### config.mk
export PLATFORM = ihp-sg13g2
export DESIGN_NAME = axi4_lite_reg_slave
export DESIGN_NICKNAME = d
export VERILOG_FILES = /design/src/rtl/axi_lite_pkg.sv /design/src/rtl/axi4_lite_reg_slave.sv
export SDC_FILE = /design/constraint.sdc
export NUM_CORES = 1
export LEC_CHECK = 0
export ABC_AREA = 0
export BUFFER_PORTS_ARGS = -buffer_cell sg13g2_buf_2
export CAP_MARGIN = 20
export CORE_MARGIN = 20
export CORE_UTILIZATION = 53
export CTS_CLUSTER_SIZE = 5
export DETAILED_ROUTE_END_ITERATION = 12
export HOLD_SLACK_MARGIN = 0.02
export PLACE_DENSITY_LB_ADDON = 0.25
export REMOVE_ABC_BUFFERS = 1
export SETUP_SLACK_MARGIN = 0.4
export SYNTH_ARGS = -nofsm -noshare
export SYNTH_HDL_FRONTEND = slang
export SYNTH_SLANG_ARGS = --single-unit
### constraint.sdc
create_clock -name ACLK -period 10.3 [get_ports ACLK]
set_input_delay 1.545 -clock ACLK [delete_from_list [all_inputs] [get_ports ACLK]]
set_output_delay 1.545 -clock ACLK [all_outputs]
set_load 0.01 [all_outputs]
### src/rtl/axi_lite_pkg.sv
// Shared AXI4-Lite definitions: response codes, channel FSM state encodings
// and helpers for byte-strobe merging and word-address decode.
package axi_lite_pkg;

    localparam logic [1:0] RESP_OKAY   = 2'b00;
    localparam logic [1:0] RESP_SLVERR = 2'b10;

    // Widest supported bus; helpers work at this width and callers slice down.
    localparam int unsigned MAX_DATA_WIDTH = 64;

    typedef enum logic {
        W_IDLE,     // collecting AW and W beats
        W_RESP      // BVALID asserted, waiting for BREADY
    } wr_state_e;

    typedef enum logic [1:0] {
        R_IDLE,     // ARREADY asserted
        R_ADDR,     // address held, data sampled on the next edge
        R_DATA      // RVALID asserted, waiting for RREADY
    } rd_state_e;

    // Number of byte-offset bits below the word index.
    function automatic int unsigned addr_lsb(input int unsigned data_width);
        return $clog2(data_width / 8);
    endfunction

    // Replace the byte lanes of old_val selected by wstrb with wdata lanes.
    function automatic logic [MAX_DATA_WIDTH-1:0] strb_merge(
        input logic [MAX_DATA_WIDTH-1:0]   old_val,
        input logic [MAX_DATA_WIDTH-1:0]   wdata,
        input logic [MAX_DATA_WIDTH/8-1:0] wstrb
    );
        logic [MAX_DATA_WIDTH-1:0] merged;
        for (int unsigned i = 0; i < MAX_DATA_WIDTH / 8; i++) begin
            merged[i*8 +: 8] = wstrb[i] ? wdata[i*8 +: 8] : old_val[i*8 +: 8];
        end
        return merged;
    endfunction

endpackage

### src/rtl/axi4_lite_reg_slave.sv
// AXI4-Lite slave register bank.
// NUM_REGS word-wide registers with byte-strobe writes. Registers flagged in
// RO_MASK are read-only and return the matching status_in slice; writes to
// them, or to addresses past the bank, get SLVERR. Write and read channels
// run independently, each handling one transaction at a time.
// Ports:
//   ACLK, ARESET          clock, asynchronous active-high reset
//   AW*/W*/B*             write address, data and response channels
//   AR*/R*                read address and data channels
//   reg_out               flat register contents, reg i at [i*DATA_WIDTH +: DATA_WIDTH]
//   wr_pulse              one-cycle strobe per register after a committed write
//   status_in             read source for read-only registers
module axi4_lite_reg_slave
    import axi_lite_pkg::*;
#(
    parameter int unsigned           DATA_WIDTH    = 32,
    parameter int unsigned           ADDRESS_WIDTH = 32,
    parameter int unsigned           NUM_REGS      = 8,
    parameter logic [NUM_REGS-1:0]   RO_MASK       = '0
) (
    input  logic                           ACLK,
    input  logic                           ARESET,
    input  logic [ADDRESS_WIDTH-1:0]       AWADDR,
    input  logic [2:0]                     AWPROT,
    input  logic                           AWVALID,
    output logic                           AWREADY,
    input  logic [DATA_WIDTH-1:0]          WDATA,
    input  logic [DATA_WIDTH/8-1:0]        WSTRB,
    input  logic                           WVALID,
    output logic                           WREADY,
    output logic [1:0]                     BRESP,
    output logic                           BVALID,
    input  logic                           BREADY,
    input  logic [ADDRESS_WIDTH-1:0]       ARADDR,
    input  logic [2:0]                     ARPROT,
    input  logic                           ARVALID,
    output logic                           ARREADY,
    output logic [DATA_WIDTH-1:0]          RDATA,
    output logic [1:0]                     RRESP,
    output logic                           RVALID,
    input  logic                           RREADY,
    output logic [NUM_REGS*DATA_WIDTH-1:0] reg_out,
    output logic [NUM_REGS-1:0]            wr_pulse,
    input  logic [NUM_REGS*DATA_WIDTH-1:0] status_in
);

    localparam int unsigned LSB    = addr_lsb(DATA_WIDTH);
    localparam int unsigned STRB_W = DATA_WIDTH / 8;
    localparam int unsigned IDX_W  = $clog2(NUM_REGS);

    // Protection bits carry no meaning for this bank.
    logic unused_prot;
    assign unused_prot = ^{AWPROT, ARPROT};

    // ---------------- write channel state ----------------
    wr_state_e                 w_state_q, w_state_d;
    logic                      aw_held_q, aw_held_d;
    logic                      w_held_q, w_held_d;
    logic                      awready_q, awready_d;
    logic                      wready_q, wready_d;
    logic                      bvalid_q, bvalid_d;
    logic [1:0]                bresp_q, bresp_d;
    logic [ADDRESS_WIDTH-1:0]  aw_addr_q, aw_addr_d;
    logic [DATA_WIDTH-1:0]     w_data_q, w_data_d;
    logic [STRB_W-1:0]         w_strb_q, w_strb_d;
    logic [NUM_REGS-1:0]       wr_pulse_q, wr_pulse_d;
    logic [DATA_WIDTH-1:0]     regs_q [NUM_REGS];
    logic [DATA_WIDTH-1:0]     regs_d [NUM_REGS];

    // ---------------- read channel state ----------------
    rd_state_e                 r_state_q, r_state_d;
    logic                      arready_q, arready_d;
    logic                      rvalid_q, rvalid_d;
    logic [1:0]                rresp_q, rresp_d;
    logic [DATA_WIDTH-1:0]     rdata_q, rdata_d;
    logic [ADDRESS_WIDTH-1:0]  ar_addr_q, ar_addr_d;

    // ---------------- address decode ----------------
    logic [ADDRESS_WIDTH-1:0]  aw_word, ar_word;
    logic [IDX_W-1:0]          wr_idx, rd_idx;
    logic                      wr_in_range, rd_in_range, wr_ok;

    assign aw_word     = aw_addr_q >> LSB;
    assign ar_word     = ar_addr_q >> LSB;
    assign wr_in_range = aw_word < ADDRESS_WIDTH'(NUM_REGS);
    assign rd_in_range = ar_word < ADDRESS_WIDTH'(NUM_REGS);
    assign wr_idx      = aw_word[IDX_W-1:0];
    assign rd_idx      = ar_word[IDX_W-1:0];
    assign wr_ok       = wr_in_range && !RO_MASK[wr_idx];

    // Strobe merge runs at the package's maximum width.
    logic [MAX_DATA_WIDTH-1:0]   old_ext, wdata_ext, merged;
    logic [MAX_DATA_WIDTH/8-1:0] strb_ext;

    always_comb begin
        old_ext   = '0;
        wdata_ext = '0;
        strb_ext  = '0;
        old_ext[DATA_WIDTH-1:0]  = regs_q[wr_idx];
        wdata_ext[DATA_WIDTH-1:0] = w_data_q;
        strb_ext[STRB_W-1:0]     = w_strb_q;
        merged = strb_merge(old_ext, wdata_ext, strb_ext);
    end

    // Status words as an array for indexed read.
    logic [DATA_WIDTH-1:0] status_w [NUM_REGS];

    for (genvar g = 0; g < NUM_REGS; g++) begin : g_slots
        assign status_w[g] = status_in[g*DATA_WIDTH +: DATA_WIDTH];
        assign reg_out[g*DATA_WIDTH +: DATA_WIDTH] = RO_MASK[g] ? '0 : regs_q[g];
    end

    // ---------------- write channel next state ----------------
    always_comb begin
        w_state_d  = w_state_q;
        aw_held_d  = aw_held_q;
        w_held_d   = w_held_q;
        awready_d  = awready_q;
        wready_d   = wready_q;
        bvalid_d   = bvalid_q;
        bresp_d    = bresp_q;
        aw_addr_d  = aw_addr_q;
        w_data_d   = w_data_q;
        w_strb_d   = w_strb_q;
        wr_pulse_d = '0;
        regs_d     = regs_q;

        case (w_state_q)
            W_IDLE: begin
                if (aw_held_q && w_held_q) begin
                    if (wr_ok) begin
                        regs_d[wr_idx]     = merged[DATA_WIDTH-1:0];
                        wr_pulse_d[wr_idx] = 1'b1;
                        bresp_d            = RESP_OKAY;
                    end else begin
                        bresp_d = RESP_SLVERR;
                    end
                    bvalid_d  = 1'b1;
                    aw_held_d = 1'b0;
                    w_held_d  = 1'b0;
                    awready_d = 1'b0;
                    wready_d  = 1'b0;
                    w_state_d = W_RESP;
                end else begin
                    if (AWVALID && awready_q) begin
                        aw_held_d = 1'b1;
                        aw_addr_d = AWADDR;
                    end
                    if (WVALID && wready_q) begin
                        w_held_d = 1'b1;
                        w_data_d = WDATA;
                        w_strb_d = WSTRB;
                    end
                    // READY follows the held flag so each beat is taken once.
                    awready_d = !aw_held_d;
                    wready_d  = !w_held_d;
                end
            end
            W_RESP: begin
                if (BREADY) begin
                    bvalid_d  = 1'b0;
                    awready_d = 1'b1;
                    wready_d  = 1'b1;
                    w_state_d = W_IDLE;
                end
            end
            default: w_state_d = W_IDLE;
        endcase
    end

    always_ff @(posedge ACLK or posedge ARESET) begin
        if (ARESET) begin
            w_state_q  <= W_IDLE;
            aw_held_q  <= 1'b0;
            w_held_q   <= 1'b0;
            awready_q  <= 1'b0;
            wready_q   <= 1'b0;
            bvalid_q   <= 1'b0;
            bresp_q    <= RESP_OKAY;
            aw_addr_q  <= '0;
            w_data_q   <= '0;
            w_strb_q   <= '0;
            wr_pulse_q <= '0;
            regs_q     <= '{default: '0};
        end else begin
            w_state_q  <= w_state_d;
            aw_held_q  <= aw_held_d;
            w_held_q   <= w_held_d;
            awready_q  <= awready_d;
            wready_q   <= wready_d;
            bvalid_q   <= bvalid_d;
            bresp_q    <= bresp_d;
            aw_addr_q  <= aw_addr_d;
            w_data_q   <= w_data_d;
            w_strb_q   <= w_strb_d;
            wr_pulse_q <= wr_pulse_d;
            regs_q     <= regs_d;
        end
    end

    // ---------------- read channel next state ----------------
    always_comb begin
        r_state_d = r_state_q;
        arready_d = arready_q;
        rvalid_d  = rvalid_q;
        rresp_d   = rresp_q;
        rdata_d   = rdata_q;
        ar_addr_d = ar_addr_q;

        case (r_state_q)
            R_IDLE: begin
                if (ARVALID && arready_q) begin
                    ar_addr_d = ARADDR;
                    arready_d = 1'b0;
                    r_state_d = R_ADDR;
                end else begin
                    arready_d = 1'b1;
                end
            end
            R_ADDR: begin
                // regs_q is the pre-commit value if a write lands this edge.
                if (rd_in_range) begin
                    rdata_d = RO_MASK[rd_idx] ? status_w[rd_idx] : regs_q[rd_idx];
                    rresp_d = RESP_OKAY;
                end else begin
                    rdata_d = '0;
                    rresp_d = RESP_SLVERR;
                end
                rvalid_d  = 1'b1;
                r_state_d = R_DATA;
            end
            R_DATA: begin
                if (RREADY) begin
                    rvalid_d  = 1'b0;
                    arready_d = 1'b1;
                    r_state_d = R_IDLE;
                end
            end
            default: r_state_d = R_IDLE;
        endcase
    end

    always_ff @(posedge ACLK or posedge ARESET) begin
        if (ARESET) begin
            r_state_q <= R_IDLE;
            arready_q <= 1'b0;
            rvalid_q  <= 1'b0;
            rresp_q   <= RESP_OKAY;
            rdata_q   <= '0;
            ar_addr_q <= '0;
        end else begin
            r_state_q <= r_state_d;
            arready_q <= arready_d;
            rvalid_q  <= rvalid_d;
            rresp_q   <= rresp_d;
            rdata_q   <= rdata_d;
            ar_addr_q <= ar_addr_d;
        end
    end

    assign AWREADY  = awready_q;
    assign WREADY   = wready_q;
    assign BVALID   = bvalid_q;
    assign BRESP    = bresp_q;
    assign ARREADY  = arready_q;
    assign RVALID   = rvalid_q;
    assign RRESP    = rresp_q;
    assign RDATA    = rdata_q;
    assign wr_pulse = wr_pulse_q;

endmodule
==> reports/metrics.cfg <==
[layout]
area_growth_pct = 21.7
diodes = 0
nNetsFinal = 2755
drive_above_1_share_pct = 21.9
fin_util_pct = 66.2
seq_area_um2 = 19800
fillers = 3120
multi_input_area_um2 = 14200

[clock_network]
clk_pin_slew_worst_paths_ns = 0.02
cts_tree = built
cts_buffers = 98
ctsRootBufferMaster = buf_8
postCtsHoldBufs = 0
cts_resized = 0
cts_sinks = 404
worstSkewPairLatency_ns = 0.42
post-cts-setup-buffers = 0
clockBufferDepth = 3
cts_max_level = 4

[yosys]
synth_area_um2 = 36700
syn_avg_cell_area_um2 = 20.2
yosysWarnings = 1
yosysUniqueCellTypes = 33
synthFlopType = dfrbpq_1
yosysSeqAreaShare_pct = 53.9
synth_cells = 1821
ys_ff_latch = 404

[pwr]
seqPwrFrac_pct = 41.8
switching_share_pct = 23.1
powerDensity_nw_per_um2 = 134
p_leak_uw = 1.79
combPwrFrac_pct = 21.9
totalPowerFinal_uw = 6000
clkPwrFrac_pct = 36.4
netSwitchingPower_uw = 1380
p_int_uw = 4610
ir_drop_v = 0.00200

[status]
status = finished with violations
violations = fanout limit

[grt]
overflow = 0
grt_max_degree = 17
track_usage_pct = 13.4
grt_pass1_vias = 16600
antenna_found_initial = 0
grt_pass1_wl_mm = 139

[worst_hold_path]
hold_class = reg2reg

[worst_setup_path]
cpMostUsedCell = buf_1
cpMaxStageDelayCell = buf_1
worst_path_largest_cell_delay_ns = 0.25
cp_max_fo = 7
cp.arrival_ns = 3.50
cp-end-kind = async pin
critical_path_required_ns = 10.54
critPathKind = in2async
crit_path_cell_trace = buf_2 -> inv_1 -> buf_1 -> buf_1 -> buf_1 -> buf_1 -> buf_1 -> buf_1 -> buf_1 -> buf_1
worst_setup_path_start_kind = input pin

[routing]
drc = 0
first_iter_violations = 1214
wl_per_cell_um = 40.6
dr.pass1.iters = 5
drt_wl_total_mm = 97.5
num_vias = 16700
antenna_left = 0
viasPerCell = 6.98

[die]
initial_utilization_pct = 54.4
coreArea_um2 = 67500
fp.dieH_um = 303
row_count = 68
die_area_um2 = 91900
die_w_um = 303
tap_cells = 0
top_level_ports = 674

[placement]
place.gp.congestion = 0.584
pre_cts_ws_ns = 6.65
place.detailed.hpwl_mm = 75.3
portBuffers = 405

[sta]
rsz0062_at_grt = false
finalHoldViolCount = 0
slew_headroom_pct = 72.4
worstMarginPinSlew_ns = 0.693
max_freq_mhz = 306
setup_ws_ns = 7.04
post-route-min-period_ns = 3.26
finalCritPeriodShare_pct = 31.7
drv_fanout = 1
clock_skew_ns = 0.0163
hold_ws_ns = 0.282
setup_viol = 0
tns_ns = 0
drv_slew = 0

[run]
maxCapViolCount = 0

cells by family after synthesis:
kind of cell           synth area share (%)
other                                0.0198
AO/OA/AOI/OAI                          12.5
AND/OR/NAND/NOR                        10.7
buffers and inverters                  7.45
multiplexers                           15.4
flip-flops                             53.9
per-layer routing:
metal	vias to the layer above	track usage, %	wire [um]
Metal1	7990	-	-
Metal5	-	0	46
Metal3	718	21.1	43100
Metal4	5	0.979	5950
Metal2	8028	32.8	48300
metrics by stage:
step	area [um^2]	instances
floorplan	34100	1633
global placement	39600	2286
finish	44700	2400
CTS	44700	2400
detailed placement	39600	2286
global route	44700	2400
placed cells by master, fill, tap and decap left out, types with 20 or more instances in the layout:
cell      instances
buf_2           405
dfrbpq_1        404
o21ai_1         356
nand2_1         317
buf_1           248
mux2_1          166
buf_16          112
mux4_1           69
a21oi_1          49
a22oi_1          45
nor2b_1          42
nand2b_1         38
a221oi_1         22
inv_1            21
nor2_1           20
power groups by stage:
stage                     clock [uW]  sequential [uW]  combinational, uW
final                           2180             2500               1310
after global routing            2240             2520               1390
after CTS                       2180             2510               1300
after detailed placement           0             2520               1290
after global placement             0             2510               1280
after floorplan                    0             2670                947
final timing paths:
check	start	to	slack, ns	cells after the start
hold reg to reg	RDATA[23]	RDATA[23]	0.28	2
max in group ACLK	ARVALID	ar_addr_q[6]	7.56	7
setup reg to reg	aw_held_q	reg_out[101]	7.63	10
min in group asynchronous	ARESET	ar_addr_q[27]	1.46	2
hold / removal	RDATA[23]	RDATA[23]	0.28	2
setup / recovery	ARESET	reg_out[206]	7.04	10
worst max-delay path: cells and delay by family:
family / cells / cell delay [ns]
buffers and inverters: 10 / 1.95
state kept, by name, summed over array words and instances (netlist names), 2 cells and up:
name	flops
RDATA	32
reg_out	256
wr_pulse	8
aw_addr_q	30
w_data_q	32
ar_addr_q	30
r_state_q	2
w_strb_q	4
synthesized netlist by cell type (3+ instances only):
library cell / count / area share (%)
or2_1: 4 / 0.099
nor2_1: 20 / 0.40
a21o_1: 9 / 0.31
nor2b_1: 42 / 1.0
and2_1: 13 / 0.32
nor2_2: 3 / 0.089
nand2b_1: 38 / 0.94
buf_2: 44 / 1.1
mux2_1: 166 / 8.2
and3_1: 4 / 0.14
nand3_1: 11 / 0.27
nor4_1: 11 / 0.33
buf_8: 58 / 3.7
a21oi_1: 49 / 1.2
nand2_1: 317 / 6.3
mux4_1: 69 / 7.2
buf_1: 58 / 1.1
o21ai_1: 356 / 8.8
nor3_1: 6 / 0.15
nand4_1: 11 / 0.33
inv_1: 20 / 0.30
a22oi_1: 45 / 1.3
buf_4: 29 / 1.1
dfrbpq_1: 404 / 54
a221oi_1: 22 / 0.87
area by class of cell:
class	count	area share, %
inverters	22	0.276
clock inverters	1	0.0122
multi-input cells	1205	31.7
repair buffers	653	12.3
tie cells	2	0.0325
flip-flops and latches	404	44.3
clock buffers	113	11.4
No activity file was read; power rests on OpenSTA's default activity.
